===== config.mk =====
export PLATFORM = ihp-sg13g2
export DESIGN_NAME = usb_fe_rx
export DESIGN_NICKNAME = d
export VERILOG_FILES = /design/src/rtl/usb_fe_rx.sv
export SDC_FILE = /design/constraint.sdc
export NUM_CORES = 1
export LEC_CHECK = 0
export ABC_AREA = 0
export BUFFER_PORTS_ARGS = -buffer_cell sg13g2_buf_2
export CAP_MARGIN = 20
export CORE_AREA = 18 18 113 116
export DETAILED_ROUTE_END_ITERATION = 16
export DIE_AREA = 0 0 131 134
export GPL_ROUTABILITY_DRIVEN = 0
export HOLD_SLACK_MARGIN = 0.05
export PLACE_DENSITY = 0.72
export SYNTH_ARGS = -nofsm -noshare
export SYNTH_HDL_FRONTEND = slang
export SYNTH_SLANG_ARGS = --single-unit

===== constraint.sdc =====
create_clock -name clk -period 1.2 [get_ports clk]
set_input_delay 0.24 -clock clk [delete_from_list [all_inputs] [get_ports clk]]
set_output_delay 0.24 -clock clk [all_outputs]
set_load 0.005 [all_outputs]

===== src/rtl/usb_fe_rx.sv =====
// rtl/usb_fe_rx.sv - USB full-speed receive front end: line sync, clock recovery, NRZI/destuff, packet framing
//
// Ports:
//   clk        48 MHz sampling clock (4x full-speed bit rate)
//   rst_n      synchronous active-low reset
//   dp, dn     asynchronous USB D+/D- lines
//   rx_active  high from SYNC detection until end of packet (or abort recovery)
//   rx_data    last received byte, LSB received first
//   rx_valid   one-clk strobe, rx_data valid in the same cycle
//   rx_eop     one-clk strobe on a good end of packet
//   rx_err     one-clk strobe on a packet error
//   bus_rst    level, high while SE0 has persisted for RST_CYCLES clocks
//
// Optional feature macro: USB_FE_RX_STUFF_ERR_EN
//   defined   : a 1 in a stuff-bit position raises rx_err and aborts the packet
//   undefined : the stuff-bit position is dropped unconditionally
module usb_fe_rx #(
  parameter int SYNC_STAGES = 2,
  parameter int RST_CYCLES  = 120
) (
  input  logic       clk,
  input  logic       rst_n,
  input  logic       dp,
  input  logic       dn,
  output logic       rx_active,
  output logic [7:0] rx_data,
  output logic       rx_valid,
  output logic       rx_eop,
  output logic       rx_err,
  output logic       bus_rst
);

  localparam int CW = $clog2(RST_CYCLES + 1);

  typedef enum logic [1:0] {LS_J, LS_K, LS_SE0} ls_t;
  typedef enum logic [2:0] {ST_IDLE, ST_SYNC, ST_DATA, ST_EOP, ST_ABORT} state_t;

  logic [SYNC_STAGES-1:0] dp_sync;
  logic [SYNC_STAGES-1:0] dn_sync;
  ls_t                    ls;
  ls_t                    ls_q;
  ls_t                    prev_smp;
  ls_t                    prev_d;
  logic [1:0]             phase;
  logic                   sample;
  logic                   nrzi_bit;
  logic [CW-1:0]          se0_cnt;

  state_t     state, state_d;
  logic [2:0] zc, zc_d;
  logic [2:0] ones, ones_d;
  logic [2:0] bit_cnt, bit_cnt_d;
  logic [7:0] sr, sr_d;
  logic [7:0] data_d;
  logic       valid_d, eop_d, err_d;
  logic       seen_se0, seen_se0_d;

  // Line state decode; SE1 is folded into SE0.
  always_comb begin
    case ({dp_sync[SYNC_STAGES-1], dn_sync[SYNC_STAGES-1]})
      2'b10:   ls = LS_J;
      2'b01:   ls = LS_K;
      default: ls = LS_SE0;
    endcase
  end

  // Mid-bit sample point: second clock after the last line-state change.
  assign sample    = (phase == 2'd1);
  assign nrzi_bit  = (ls == prev_smp);
  assign bus_rst   = (se0_cnt == CW'(RST_CYCLES));
  assign rx_active = (state == ST_DATA) || (state == ST_EOP) || (state == ST_ABORT);

  always_comb begin
    state_d    = state;
    zc_d       = zc;
    ones_d     = ones;
    bit_cnt_d  = bit_cnt;
    sr_d       = sr;
    data_d     = rx_data;
    valid_d    = 1'b0;
    eop_d      = 1'b0;
    err_d      = 1'b0;
    seen_se0_d = seen_se0;
    prev_d     = prev_smp;

    if (bus_rst) begin
      state_d = ST_IDLE;
    end else if (sample) begin
      if (ls != LS_SE0) prev_d = ls;
      case (state)
        ST_IDLE: begin
          // The first K is itself a decoded 0 of the SYNC pattern.
          if (ls == LS_K) begin
            state_d = ST_SYNC;
            zc_d    = 3'd1;
          end
        end
        ST_SYNC: begin
          if (ls == LS_SE0) begin
            state_d = ST_IDLE;
          end else if (!nrzi_bit) begin
            zc_d = (zc == 3'd7) ? zc : zc + 3'd1;
          end else if (zc >= 3'd5) begin
            state_d   = ST_DATA;
            ones_d    = 3'd1;  // the SYNC trailing 1 counts toward bit stuffing
            bit_cnt_d = 3'd0;
          end else begin
            state_d = ST_IDLE;
          end
        end
        ST_DATA: begin
          if (ls == LS_SE0) begin
            state_d = ST_EOP;
          end else if (ones == 3'd6) begin
`ifdef USB_FE_RX_STUFF_ERR_EN
            if (nrzi_bit) begin
              err_d      = 1'b1;
              state_d    = ST_ABORT;
              seen_se0_d = 1'b0;
            end else begin
              ones_d = 3'd0;
            end
`else
            ones_d = 3'd0;
`endif
          end else begin
            ones_d    = nrzi_bit ? ones + 3'd1 : 3'd0;
            sr_d      = {nrzi_bit, sr[7:1]};
            bit_cnt_d = bit_cnt + 3'd1;
            if (bit_cnt == 3'd7) begin
              data_d  = sr_d;
              valid_d = 1'b1;
            end
          end
        end
        ST_EOP: begin
          if (ls == LS_J) begin
            state_d = ST_IDLE;
            if (bit_cnt == 3'd0) eop_d = 1'b1;
            else                 err_d = 1'b1;
          end else if (ls == LS_K) begin
            state_d    = ST_ABORT;
            err_d      = 1'b1;
            seen_se0_d = 1'b0;
          end
        end
        ST_ABORT: begin
          if (ls == LS_SE0)                state_d = state;
          else if (ls == LS_J && seen_se0) state_d = ST_IDLE;
          if (ls == LS_SE0) seen_se0_d = 1'b1;
        end
        default: state_d = ST_IDLE;
      endcase
    end

    if (state_d == ST_IDLE) prev_d = LS_J;
  end

  always_ff @(posedge clk) begin
    if (!rst_n) begin
      dp_sync  <= '1;
      dn_sync  <= '0;
      ls_q     <= LS_J;
      phase    <= 2'd0;
      se0_cnt  <= '0;
      state    <= ST_IDLE;
      zc       <= 3'd0;
      ones     <= 3'd0;
      bit_cnt  <= 3'd0;
      sr       <= 8'h00;
      rx_data  <= 8'h00;
      rx_valid <= 1'b0;
      rx_eop   <= 1'b0;
      rx_err   <= 1'b0;
      seen_se0 <= 1'b0;
      prev_smp <= LS_J;
    end else begin
      if (SYNC_STAGES > 1) begin
        dp_sync <= {dp_sync[SYNC_STAGES-2:0], dp};
        dn_sync <= {dn_sync[SYNC_STAGES-2:0], dn};
      end
      ls_q  <= ls;
      phase <= (ls != ls_q) ? 2'd0 : phase + 2'd1;
      if (ls != LS_SE0)               se0_cnt <= '0;
      else if (se0_cnt != CW'(RST_CYCLES)) se0_cnt <= se0_cnt + CW'(1);
      state    <= state_d;
      zc       <= zc_d;
      ones     <= ones_d;
      bit_cnt  <= bit_cnt_d;
      sr       <= sr_d;
      rx_data  <= data_d;
      rx_valid <= valid_d;
      rx_eop   <= eop_d;
      rx_err   <= err_d;
      seen_se0 <= seen_se0_d;
      prev_smp <= prev_d;
    end
  end

endmodule


# ---- After elaboration in Yosys (flattened, before gate mapping)
# Cells that the tools add are included.
dict set report word_totals {
  regBits 49
  latchBits 0
  ramBits 0
  romBits 0
  input_bits 4
  output_inout_bits 13
  wordCells 121
  memories 0
}
dict set report classes {
  n_addsub 5
  n_mul 0
  div_mod_pow 0
  n_lt_le_gt_ge 1
  n_eq_ne 28
  n_shift 0
  mux 40
  bitwise 8
  reduce_logical 23
}
# operator n
set op_table {}
lappend op_table {{two-way mux 3 bit} 25}
lappend op_table {{!= test 2 bit (second input constant)} 10}
lappend op_table {{one-hot mux 3 bit (2 select lines)} 3}
lappend op_table {{one-hot mux 3 bit (5 select lines)} 1}
lappend op_table {{AND reduction 7 bit} 2}
lappend op_table {{equality test 3 bit (second input constant)} 4}
lappend op_table {{AND reduction 6 bit} 2}
lappend op_table {{adder 3 x 1 -> 3 bit (second input constant)} 3}
lappend op_table {{zero test 3 bit} 3}
lappend op_table {{two-way mux 1 bit} 8}
lappend op_table {{inverter 1 bit} 8}
lappend op_table {{AND reduction 8 bit} 1}
lappend op_table {{adder 7 x 1 -> 7 bit (second input constant)} 1}
lappend op_table {{equality test 7 bit (second input constant)} 1}
lappend op_table {{!= test 7 bit (second input constant)} 1}
lappend op_table {{equality test 2 x 1 -> 1 bit (second input constant)} 3}
lappend op_table {{equality test 3 x 2 -> 1 bit (second input constant)} 2}
lappend op_table {{nonzero test 2 bit} 3}
lappend op_table {{OR reduction 2 bit} 3}
lappend op_table {{OR reduction 6 bit} 1}
lappend op_table {{AND reduction 5 bit} 1}
lappend op_table {{OR reduction 5 bit} 1}
lappend op_table {{equality test 2 bit (second input constant)} 2}
lappend op_table {{!= test 2 x 1 -> 1 bit (second input constant)} 2}
lappend op_table {{other kinds (13)} 14}

# ---- Logic depth before layout (Yosys ltp)
# Gate-level depths: netlist (run 1).
dict set report logic_depth {
  depth_word 11
  mapped_depth 9
  depth_no_buf 6
}

# ---- Worst setup path after synthesis (run 1)
# OpenSTA, ideal clock, no wires.
dict set report synth_timing {
  kind {register to register}
  startpoint {reg dp_sync[1]}
  endpoint {reg rx_data[1]}
  setup_ns 0.117
  t_arrival_ns 1.201
  required_time_ns 1.083
  slack_ns -0.118
  stages_incl_launch_ff 10
  n_path_buf 3
  synth_period_minus_slack_ns 1.318
  path_cell_list {dfrbpq_1 > nand2b_2 > a221oi_1 > buf_2 > and2_1 > buf_8 > nand4_1 > buf_4 > mux2_1 > and2_1}
}
dict set report synth_via {
  elab_chain_len 5
  elab_cells_between_ends 6
  cone_classes {eq/ne: 3; mux: 1; bitwise: 1; reduce/logical: 1}
}
# element line
set synth_lines {}
lappend synth_lines {{start: declaration} 38} ;# logic [SYNC_STAGES-1:0] dp_sync;
lappend synth_lines {{start signal: assignment} 179} ;# dp_sync <= {dp_sync[SYNC_STAGES-2:0], dp};
lappend synth_lines {{equality test 2 x 1 -> 1 bit / equality test 2 bit (equally long branches)} 60} ;# case ({dp_sync[SYNC_STAGES-1], dn_sync[SYNC_STAGES-1]})
lappend synth_lines {{one-hot mux 2 bit (2 select lines) (*)} 60}
lappend synth_lines {{equality test 2 bit (*)} 112} ;# if (ls == LS_SE0) begin
lappend synth_lines {{inverter 1 bit (no source line) (*)} --}
lappend synth_lines {{AND reduction 6 bit (no source line) (*)} --}
lappend synth_lines {{end signal: assignment} 191} ;# rx_data <= data_d;
lappend synth_lines {{end: declaration} 26} ;# output logic [7:0] rx_data,
# Mark *: on every way between the ends. The rest lies on a longest branch, timed or not.
# A chain may end at the register's enable or synchronous reset.

# ---- Worst setup path in the final report (run 1)
dict set report layout_timing {
  startpoint {reg dn_sync[1]}
  endpoint {reg zc[1]}
}
dict set report layout_via {
  elab_chain_len 5
  elab_cells_between_ends 10
  cone_classes {eq/ne: 8; mux: 1; reduce/logical: 1}
}
# element line
set layout_lines {}
lappend layout_lines {{start: declaration} 39} ;# logic [SYNC_STAGES-1:0] dn_sync;
lappend layout_lines {{start signal: assignment} 180} ;# dn_sync <= {dn_sync[SYNC_STAGES-2:0], dn};
lappend layout_lines {{equality test 2 x 1 -> 1 bit / equality test 2 bit (equally long branches)} 60}
lappend layout_lines {{one-hot mux 2 bit (2 select lines) (*)} 60}
lappend layout_lines {{equality test 2 bit (tied with other cells)} 99} ;# if (ls == LS_SE0) begin
lappend layout_lines {{!= test 2 bit (no source line)} --}
lappend layout_lines {{AND reduction 7 bit (no source line) (*)} --}
lappend layout_lines {{end signal: assignment} 187} ;# zc <= zc_d;
lappend layout_lines {{end: declaration} 50} ;# logic [2:0] zc, zc_d;
# Marks and branches as above.

==> impl.org, run 1 <==
** Synth
- Syn Area/Cell :: 17.3 sq um
- Mux contribution to synthesized area :: 5.40%
- Largest cells by area after synthesis :: dfrbpq_1, mux2_1, nor2_1
- Post-synthesis instance total :: 252
- The biggest area contributor in the post-synthesis netlist is dfrbpq_1.
- Summing the areas of all xor and xnor instances in the mapped netlist gives 2.99% of the synthesized area.
- Flop and latch count out of synthesis :: 48
- Synthesis Warnings :: 1
- Counting distinct cell types in the post-synthesis netlist gives 31.
- Simple logic cell fraction of the synthesized area :: 24.1%
- Post-synth top area share :: 53.8%
- Summing every instance area after synthesis gives between 4000 and 5000 sq um.
- Dominant combinational cell family by area after synthesis :: simple AND/OR/NAND/NOR gates
- Complex-gate fraction of the synthesized area :: under 10%
- Share of the yosys chip area belonging to registers :: 53.8%

** Setup path
- The worst register-to-register path has a setup slack of -0.05 ns.
- Kind of critical path :: flip-flop to flip-flop
- The worst register-to-register path ends at zc[1].
- The worst setup path is launched from a flip-flop.
- Along the worst path, the maximum fanout reaches 7.
- For the worst flop-to-flop path, the logic depth is 9.
- The startpoint identified for the worst register-to-register timing path is dn_sync[1].
- Data on the critical path is required at its endpoint by 1.30 ns.
- Kind of end point of the critical path :: flip-flop
- STA puts the critical path data arrival time at 1.36 ns.

** Worst hold path
- Endpoint of the worst hold path :: dn_sync[0]
- In this run the worst hold path is classified as input pin to flip-flop.
- Hold Crit Depth :: 2
- The startpoint identified for the worst hold timing path is dn.

** STA
- Hold Fails Final Rpt :: 0
- Headroom to the max-slew limit came out at 90.9%.
- Share of the cycle needed by the critical path after routing :: 104%
- Transition at the pin with the smallest max-transition slack :: 0.229 ns
- Number of slew-limit violations in the final report :: 0
- Across the routed clock network, the largest skew measured is between 0.009 and 0.01 ns.
- Max-fanout violation count :: 0
- Post-route minimum period :: 1.25 ns
- Setup total negative slack on the finished layout was measured at -0.290 ns.
- Final worst-path setup slack :: -0.0524 ns
- RSZ-0062 raised after global routing :: true
- Final Hold Slack :: 0.155 ns
- Based on the critical path, the design can be clocked at up to 0.798 GHz.
- Setup violations remaining at the end of the flow were counted as 15.

** Outcome
- Outcome :: finished with violations
- The final reports fail on negative setup slack.

** Layout
- In the final layout, the share of cells above drive strength 1 is 15.7%.
- Layout Nets :: between 300 and 400
- Once layout is done, the placed cells without fillers occupy roughly 5600 sq um.
- Cell Count, Final, Fillers Out :: 389
- Fill cells in the final layout number roughly 470.
- The repair_antennas step left the layout with diodes totalling 0.
- Core Util, Final :: 62.6%
- P&R area growth vs syn :: 28.1%

** GRT
- Aggregate global routing overflow :: 0
- Wire length of the first global-routing pass :: 12,200 um
- Number of antenna violations at the first check in global routing :: 0
- Maximum number of pins on one net before global-route repair :: 9
- GRT Resource Usage Total :: 6.03%
- The number of global-route vias before repair came to about 2,100.

** Floorplan
- Count of boundary I/O pins :: 17
- Effective utilization at floorplan :: ~50%
- The design received a total of 0 well taps at floorplan.
- Height of the chip :: 134 um
- Overall die width :: 131 um
- The region available for standard cell placement spans 8940 sq um.
- The die covers 17,600 sq um.
- Cell Rows :: 25

** Routing
- Initial detailed-routing violation count :: 130
- Summed over all layers, the routed wires come to 7390 um.
- Total vias in the final route :: 2,087
- In the routed layout, each cell is associated on average with a via count of 5.37.
- For this block, wires on Metal2 add up to about 4000 um.
- Wire length per cell after detailed routing :: 19.0 um
- Antenna Violating Nets Remaining :: 0
- In the detailed route, the total length drawn on Metal3 is 3090 um.
- For this run, design rule violations remaining after detail routing come to 0.
- The first detailed-routing pass took 4 iterations.
- Wire segments on Metal4 add up to around 270 um in the final route.

** Clock tree
- Clock root buffer master :: buf_4
- The H-tree was split into 3 levels.
- Clock tree from TritonCTS :: built
- Clk sink count :: 48
- Number of buffers inserted for hold repair after clock tree synthesis :: 0
- Clock-pin slew was measured on the worst setup and hold paths at 0.05 ns.
- Counting along the longest clock path gives a buffer depth of 2.
- Clock latency of the later-clocked register in the worst-skew pair :: 0.24 ns
- Cts bufs inserted :: 9

** Pwr
- The analysis attributes to cell leakage a power of roughly 230 nW.
- For this design the ratio of total power to cell area is 563 nW/um^2.
- VDD sags by at most 6.24 mV.
- After layout, the design draws a total of 3.15 mW.

** Place
- Setup Slack @ Placement :: -0.0948 ns
- After detailed placement, the total cell area comes to 5150 sq um.
- Estimated wirelength of the detail-placed design :: between 5000 and 6000 um
- Placed cell count :: 357
- Port buffering added 16 buffers.

** Flow run
- Across the run, the number of max-cap violations was 0.
-- cells by family after synthesis --
family | count (synthesis)
muxes | 13
buffers and inverters | 24
other | 1
and+or+nand+nor | 116
DFF | 48
xor gates and xnor gates | 9
AOI/OAI and AO/OA | 41
-- metal layers --
| metal | global-route usage, % | up-vias | part of all wire [%] |
|---|---|---|---|
| Metal4 | 0.165 | 0 | 3.6 |
| Metal3 | 9.13 | 55 | 42 |
| Metal1 | - | 1126 | - |
| Metal5 | 0 | - | 0 |
| Metal2 | 15.8 | 906 | 55 |
-- cell usage in the layout, fill, tap and decap left out, types with 2 or more instances in the layout --
cell,count
buf_1,59
tiehi,48
dfrbpq_1,43
buf_2,27
nor2_1,22
and2_1,18
o21ai_1,15
inv_1,14
a21oi_1,13
mux2_1,13
nand2_1,11
nand2b_1,10
buf_4,10
nor3_1,7
nand3_1,6
a22oi_1,6
nand4_1,5
a221oi_1,5
xnor2_1,5
or2_1,5
dfrbpq_2,5
nand3b_1,4
xor2_1,4
nor3_2,4
buf_8,4
or3_1,3
nor2_2,3
nor2b_1,3
and3_1,3
nor2b_2,3
nor4_1,3
nand2_2,2
-- critical path, stage by stage (launching register included) --
cell      delay (ns)
dfrbpq_2        0.21
buf_8           0.09
nor2b_2         0.08
a22oi_1         0.11
buf_2           0.12
and2_2          0.13
and3_1          0.15
buf_1           0.08
o21ai_1         0.06
a21oi_1         0.08
-- how the worst max path moves through the flow --
stage | end | from | slack, ns | depth (start not counted)
after global routing | zc[1] | dp_sync[1] | -0.15 | 9
after CTS | rx_data[5] | dp_sync[1] | -0.03 | 7
after global placement | prev_smp[1] | dn_sync[1] | -0.03 | 7
after detailed placement | prev_smp[1] | dn_sync[1] | -0.09 | 7
after floorplan | rx_data[1] | dp_sync[1] | -0.06 | 9
final | zc[1] | dn_sync[1] | -0.05 | 9
-- layout make-up --
| type | instances | area, sq um | area share, % |
|---|---|---|---|
| Inverter | 14 | 76.2 | 1.36 |
| Tie cell | 48 | 348 | 6.23 |
| Timing Repair Buffer | 85 | 738 | 13.2 |
| Sequential cell | 48 | 2360 | 42.2 |
| Clock buffer | 15 | 174 | 3.11 |
| Multi-Input combinational cell | 179 | 1900 | 33.9 |
-- what timing repair did --
| item | CTS | global route |
|---|---|---|
| setup endpoints to repair | 21 | 33 |
| pin swaps | 7 | 14 |
| cloned | 0 | 0 |
| setup buffers | 11 | 10 |
| resized for setup | 14 | 17 |
-- synth_stat cells (all sizes together) --
| cell | n |
|---|---|
| nor2 | 25 |
| nand2b | 11 |
| buf | 10 |
| and4 | 1 |
| a22oi | 6 |
| xor2 | 4 |
| and3 | 3 |
| nand3 | 6 |
| a21oi | 14 |
| nand2 | 13 |
| nor2b | 6 |
| inv | 14 |
| nand4 | 5 |
| tiehi | 1 |
| and2 | 19 |
| o21ai | 15 |
| a21o | 1 |
| or2 | 5 |
| mux2 | 13 |
| nor4 | 3 |
| or4 | 1 |
| nor3 | 11 |
| or3 | 3 |
| xnor2 | 5 |
| a221oi | 5 |
| dfrbpq | 48 |
| nand3b | 4 |
-- state kept, by name, indices dropped and copies added, names as in the netlist, 2 cells and up --
signal and count:
dn_sync 2, state 3, phase 2, bit_cnt 3, se0_cnt 7, sr 7
prev_smp 2, ls_q 2, rx_data 8, zc 3, ones 3, dp_sync 2
-- where the power goes --
part	total, mW	internal (mW)	switching (mW)
logic	0.254	0.107	0.147
clock network	0.689	0.332	0.357
registers	2.20	2.19	0.0145
total	3.15	2.63	0.518
(Power assumes the default switching activity.)
==> run 2, diff against run 1 <==
Clock period 1.2 ns to 1.05 ns, I/O delays scaled along.
==> impl.org, run 2 (synthesis results as in run 1) <==
** Outcome
- The flow ran to the end, but the final reports show violations.
- The final reports fail on negative setup slack.

** Floorplan
- Cell Rows :: 25 (unchanged)
- Count of boundary I/O pins :: 17 (unchanged)
- Num tapcells :: 0 (unchanged)
- The width of the die is 131 um (unchanged).
- Height of the chip :: 134 um (unchanged)
- Effective utilization at floorplan :: 48.9% (unchanged)
- The placeable core region came to 8940 sq um (unchanged).
- The die area came to 17,600 sq um (unchanged).

** Worst hold path
- Hold Crit Class :: input pin to flip-flop
- Hold Crit Depth :: 2 (unchanged)

** Routing
- The remaining design rule violation count came to 0 (unchanged).
- Metal3 WL :: 3360 um (+8.7%)
- The highest metal layer carrying signal wires in the routed design is Metal4.
- The Metal4 routed wirelength is 193 um (-28%).
- The routed via count was 2,220 (+6.4%).
- Via density :: 5.26 (-1.9%)
- The average detailed-routed wire length per instance was 18.6 um (-2.0%).
- Total Wirelength :: 7860 um (+6.3%)
- The detailed-routing wirelength on Metal2 is 4310 um (+6.6%).
- Antenna Violating Nets Remaining :: 0 (unchanged)
- Iteration count of the initial detailed-routing pass :: 4 (unchanged)
- The number of violations reported at the end of detailed-routing iteration 0 came to 119 (-8.5%).

** Setup path
- The largest stage delay on the critical path is 0.21 ns (about the same).
- The worst-path maximum fanout came to 6 (-1).
- The path depth of the worst reg2reg path came to 7 (-2).
- Slowest stage cell, crit path :: dfrbpq_2
- Data required time of the worst path :: 1.17 ns (-0.13 ns)
- Data arrival time of the critical path :: 1.38 ns (+0.02 ns)
- The worst setup path is launched from a flip-flop.
- Kind of end point of the critical path :: flip-flop
- Kind of critical path :: flip-flop to flip-flop
- Critical-path cell list :: nand2b_1 > a221oi_1 > and2_2 > nand4_1 > buf_4 > mux2_1 > and2_1

** STA
- The pin slew with the least headroom to its limit came to 0.218 ns (-0.0109 ns).
- Final worst-path setup slack :: -0.216 ns (-0.163 ns)
- The maximum clock skew at final layout was 0.00609 ns (-0.00360 ns).
- The worst slew margin relative to its limit came to 91.3% (+0.43 points).
- Max-fanout violation count :: 0 (unchanged)
- Peak clock frequency supported by timing :: 0.790 GHz (-1.1%)
- The shortest period the worst path allows was 1.27 ns (+0.0133 ns).
- Share of the cycle needed by the critical path after routing :: 121% (+16 points)
- The total setup violations reported at the end of the flow is 32 (+17).
- Hold Fails Final Rpt :: 0 (unchanged)
- Number of slew-limit violations in the final report :: 0 (unchanged)
- Setup repair after global routing could not meet its margin everywhere.

** Layout
- Register area :: 2360 sq um (unchanged)
- P&R area growth vs syn :: 37.5%
- Core Util, Final :: 67.2% (+4.6 points)
- Post-Layout Inst Area :: 6010 sq um (+7.4%)
- The number of flip-flops under the largest register name is 8 (unchanged).
- Most used cells in the layout excluding fill and tap cells :: buf_1, tiehi, dfrbpq_1, buf_2, nor2_1
- Layout Nets :: 421 (+8.2%)
- Most common cell after layout, fill and taps aside :: buf_1
- In the final layout, the registers with the most flip-flops are rx_data (8), se0_cnt (7), sr (7).
- The antenna cell count is 0 (unchanged).
- Fillers :: 429 (-9.1%)
- Area of the multi-input gates :: 1980 sq um (+4.2%)
- Share of layout cells above drive strength 1 :: 20.9% (+5.2 points)
- rx_data holds more flip-flops than any other register.

** Pwr
- The switching power share of the total was 16.8% (+0.32 points).
- The part of the total power dissipated in combinational logic is 10.2% (+2.1 points).
- Leakage power of the design :: 218 nW (-6.7%)
- Clock network power share :: 21.6% (-0.3 points)
- The total power was 3.69 mW (+17%).
- The total power per unit cell area is 615 nW/um^2 (+9.2%).
- The worst supply voltage drop on vdd came to 4.81 mV (-23%).
- The internal cell power came to 3.07 mW (+17%).
- Reg power frac :: 68.3% (-1.7 points)
- Switching power summed over all nets :: 0.620 mW (+20%)

** GRT
- Wire length of the first global-routing pass :: 12,300 um (+1.3%)
- The number of global-route vias before repair is 2,205 (+3.8%).
- GRT Resource Usage Total :: 6.21% (+0.18 points)
- Number of antenna violations at the first check in global routing :: 0 (unchanged)
- The maximum number of pins on one net before global-route repair came to 9 (unchanged).
- Aggregate global routing overflow :: 0 (unchanged)

** Place
- Total of buffers placed on input and output ports :: 16 (unchanged)
- Placement-stage cell area :: 5290 sq um (+2.9%)
- The detailed-placement wirelength estimate is 5570 um (+2.5%).

** Clock tree
- Clock tree from TritonCTS :: built
- The clock network latency to the later pin of the worst-skew pair is 0.23 ns (about the same).
- Number of buffers inserted for hold repair after clock tree synthesis :: 0 (unchanged)
- The clock transition at the register clock pins on the worst setup and hold paths after CTS was 0.05 ns (about the same).
- H-tree depth reported by CTS :: 3 (unchanged)
- The TritonCTS buffer count was 9 (unchanged).
- The count of clock tree sinks is 48 (unchanged).
- In this run the clock root is driven by a buf_4.
- The deepest clock path buffer count was 2 (unchanged).

** Flow run
- Maximum capacitance violations :: 0 (unchanged)
[run 2: routing by layer]
metal	GRT usage, %	up-vias
Metal4	0	0
Metal5	0	-
Metal3	9.67	38
Metal2	16.1	986
Metal1	-	1196
[run 2: cell type report]
class | instances | share of cell area (%)
Clock buffer | 16 | 3.02
Inverter | 14 | 1.27
Multi-Input combinational cell | 179 | 32.9
Sequential cell | 48 | 39.3
Tie cell | 48 | 5.80
Timing Repair Buffer | 117 | 17.7
[run 2: worst max-delay path: cells and delay by family, from the launching register on]
kind / cells / cell delay [ns]
buffers and inverters: 1 / 0.13
DFF: 1 / 0.21
AOI/OAI and AO/OA: 1 / 0.19
muxes: 1 / 0.14
and+or+nand+nor: 4 / 0.48
[run 2: power by group through the flow]
stage	clock network (mW)	logic, mW	registers (mW)
6_report	0.795	0.375	2.52
5_1_grt	0.894	0.412	2.52
4_1_cts	0.823	0.324	2.51
3_5_place_dp	0	0.265	2.55
3_3_place_gp	0	0.263	2.55
2_1_floorplan	0	0.164	2.55
[run 2: timing repair]
item	in CTS	in global routing
endpoints found under the hold margin	0	0
pin swaps	28	26
endpoints found under the setup margin	33	39
gates resized for setup	34	30
setup buffers	27	12
[run 2: path summary, 6_finish.rpt]
check                                 from          to  slack, ns
worst min register to register  dn_sync[0]  dn_sync[1]       0.27
worst max register to register  dn_sync[1]  rx_data[2]      -0.22
worst min-delay path                    dn  dn_sync[0]       0.13
worst max-delay path            dn_sync[1]  rx_data[2]      -0.22
[run 2: metrics by stage]
| stage | setup slack [ns] | hold slack, ns | instances | setup TNS (ns) |
|---|---|---|---|---|
| 2_1_floorplan | -0.211 | 0.249 | 299 | -2.28 |
| 6_report | -0.216 | 0.133 | 422 | -4.39 |
| 5_1_grt | -0.296 | 0.115 | 422 | -7.50 |
| 3_3_place_gp | -0.152 | 0.252 | 375 | -3.15 |
| 4_1_cts | -0.181 | 0.128 | 414 | -3.46 |
| 3_5_place_dp | -0.185 | 0.256 | 375 | -3.87 |
==> run 3, diff against run 2 <==
Settings changed: ABC_CLOCK_PERIOD_IN_PS set to 1050, RECOVER_POWER set to 50.
==> impl.org, run 3 (synthesis results as in run 1) <==
** Setup path
- Slowest stage cell, crit path :: dfrbpq_2
- Kind of end point of the critical path :: flip-flop
- The worst path required time is 1.17 ns (about the same).
- Maximum single-stage delay on the critical path :: 0.21 ns (about the same)
- The critical path goes through nand2b_1 > a221oi_1 > and2_2 > nand4_1 > buf_4 > mux2_1 > and2_1.
- R2r worst-path depth :: 7 (unchanged)
- In this run the critical register-to-register path is captured at rx_data[2].
- Data arrival time of the critical path :: 1.38 ns (about the same)
- Peak fanout along the critical path :: 6 (unchanged)
- Kind of critical path :: flip-flop to flip-flop
- STA classifies the critical path startpoint as a flip-flop.
- Register-to-register setup slack :: -0.22 ns (about the same)
- Crit Reg-Reg Startpoint :: dn_sync[1]

** STA
- The pin slew with the least headroom to its limit came to 0.218 ns (-0.000000238 ns).
- Final worst-path setup slack :: -0.216 ns (-0.00000400 ns)
- Max-fanout violation count :: 0 (unchanged)
- The number of pins exceeding their max-slew limit in the final report was 0 (unchanged).
- Setup total negative slack :: -4.42 ns (-0.0330 ns)
- Relative slew slack :: 91.3% (unchanged)
- RSZ-0062 raised after global routing :: true
- Peak clock frequency supported by timing :: 0.790 GHz (about the same)
- Post-route minimum period :: 1.27 ns (+0.00000400 ns)
- The worst hold slack is 0.133 ns (+0.00000100 ns).
- The count of endpoints failing hold in the final timing report was 0 (unchanged).
- Worst clock skew :: 0.00606 ns (-0.0000235 ns)
- The final cycle utilization of the critical path is 121% (about the same).
- Number of failing setup endpoints in the final timing report :: 33 (+3.1%)

** Layout
- Register name with the most flops :: rx_data
- Cell Count, Final, Fillers Out :: 422 (unchanged)
- Leaving out fill and tap cells, the most frequent cell in the layout is buf_1.
- The number of flip-flops under the largest register name came to 8 (unchanged).
- Layout Nets :: 421 (unchanged)
- In the layout the commonest cells are buf_1, tiehi, dfrbpq_1, buf_2, nor2_1.
- The share of final-layout standard cells stronger than drive strength 1 came to 20.6% (-0.24 points).
- Largest regs :: rx_data (8), se0_cnt (7), sr (7)
- P&R area growth vs syn :: 37.5% (about the same)
- Number of diodes added for antenna fixing :: 0 (unchanged)

** Floorplan
- The die area came to 17,600 sq um (unchanged).
- The width of the die came to 131 um (unchanged).
- Core footprint :: 8940 sq um (unchanged)
- The number of top-level pins is 17 (unchanged).
- Cell Rows :: 25 (unchanged)
- Num tapcells :: 0 (unchanged)
- The effective utilization at floorplan was 48.9% (unchanged).
- Height of the chip :: 134 um (unchanged)

** Place
- Setup Slack @ Placement :: -0.185 ns (unchanged)
- Total of buffers placed on input and output ports :: 16 (unchanged)
- Estimated wirelength of the detail-placed design :: 5570 um (unchanged)
- The total placed cells including tap cells is 375 (unchanged).

** GRT
- Maximum number of pins on one net before global-route repair :: 9 (unchanged)
- The overall global routing resource usage was 6.21% (unchanged).
- Wire length of the first global-routing pass :: 12,300 um (unchanged)
- Via count of the first global-routing pass :: 2,205 (unchanged)
- The residual overflow from global routing is 0 (unchanged).
- The number of antenna violations at the first check in global routing was 0 (unchanged).

** Flow run
- Maximum capacitance violations :: 0 (unchanged)

** Clock tree
- The deepest clock path buffer count is 2 (unchanged).
- Cts bufs inserted :: 9 (unchanged)
- Clock-pin slew of the registers on the worst-case setup and hold paths :: 0.05 ns (about the same)
- The cell sitting at the root of the clock tree is a buf_4.
- The clock network latency to the later pin of the worst-skew pair is 0.23 ns (about the same).
- TritonCTS built the clock tree.
- The CTS H-tree depth is 3 (unchanged).
- Clk sink count :: 48 (unchanged)

** Routing
- The detail-routed via count per cell was 5.26 (about the same).
- The routed length on Metal3 was 3360 um (about the same).
- Residual DRC :: 0 (unchanged)
- Initial detailed-routing violation count :: 119 (unchanged)
- The detailed-routing wirelength on Metal2 is 4280 um (-0.65%).
- The total wire length after detailed routing came to 7860 um (about the same).
- Antenna Violating Nets Remaining :: 0 (unchanged)
- The Metal4 routed wirelength came to 217 um (+12%).
- Total vias in the final route :: 2,219 (-0.045%)
- Iteration count of the initial detailed-routing pass :: 4 (unchanged)
- Wire length per cell after detailed routing :: 18.6 um (about the same)

** Pwr
- P per Cell Area :: 615 nW/um^2 (about the same)
- Leakage power of the design :: 218 nW (about the same)
- Worst VDD drop :: 4.81 mV (unchanged)
- The total power came to 3.69 mW (about the same).

** Worst hold path
- The worst hold path begins at dn.
- Hold Crit Depth :: 2 (unchanged)
- The worst hold path belongs to the class input pin to flip-flop.
- The worst hold path terminates at dn_sync[0].

** Outcome
- The final reports fail on negative setup slack.
- Outcome :: finished with violations
[run 3: cell types whose count changed in the layout (fill, tap and decap cells not counted)]
cell,change
buf_1,+1
buf_2,-1
[run 3: power breakdown]
part           total (mW)  switching [mW]  internal [mW]
Combinational       0.375           0.198          0.176
Sequential           2.52          0.0162           2.50
Clock               0.795           0.405          0.390
[run 3: critical path: cells and delay by family (launching register included)]
| kind | cells | cell delay, ns |
|---|---|---|
| AND/OR/NAND/NOR | 4 | 0.48 |
| flip-flops | 1 | 0.21 |
| multiplexers | 1 | 0.14 |
| AO/OA/AOI/OAI | 1 | 0.19 |
| buffers and inverters | 1 | 0.13 |
[run 3: per-layer routing]
| metal | vias to the layer above | part of all wire, % | GRT usage [%] |
|---|---|---|---|
| Metal3 | 39 | 43 | 9.67 |
| Metal5 | - | 0 | 0 |
| Metal1 | 1195 | - | - |
| Metal2 | 985 | 54 | 16.1 |
| Metal4 | 0 | 2.8 | 0 |
[run 3: worst max-delay path by stage]
stage                from          to  depth (start not counted)
6_report       dn_sync[1]  rx_data[2]                          7
5_1_grt        dn_sync[1]  rx_data[5]                          7
3_5_place_dp   dn_sync[1]  rx_data[2]                          7
4_1_cts        dp_sync[1]  rx_data[2]                          7
3_3_place_gp   dp_sync[1]  rx_data[3]                          7
2_1_floorplan  dp_sync[1]  rx_data[1]                          9
[run 3: layout make-up]
cell class	count	area (sq um)
inverters	14	76.2
flip-flops and latches	48	2360
clock buffers	16	181
tie cells	48	348
multi-input cells	179	1980
repair buffers	117	1060
fillers	430	2930
[run 3: metrics by stage]
stage          cell area (sq um)  utilization, %
5_1_grt                     6000            67.2
3_3_place_gp                5290            59.2
3_5_place_dp                5290            59.2
2_1_floorplan               4740               -
4_1_cts                     5790            64.8
6_report                    6000            67.2
[run 3: timing repair]
action	4_1_cts	5_1_grt
hold buffers	0	0
setup buffers	27	12
hold endpoints to repair	0	0
endpoints found under the setup margin	33	39
pin swaps	28	26
gates resized for setup	34	30
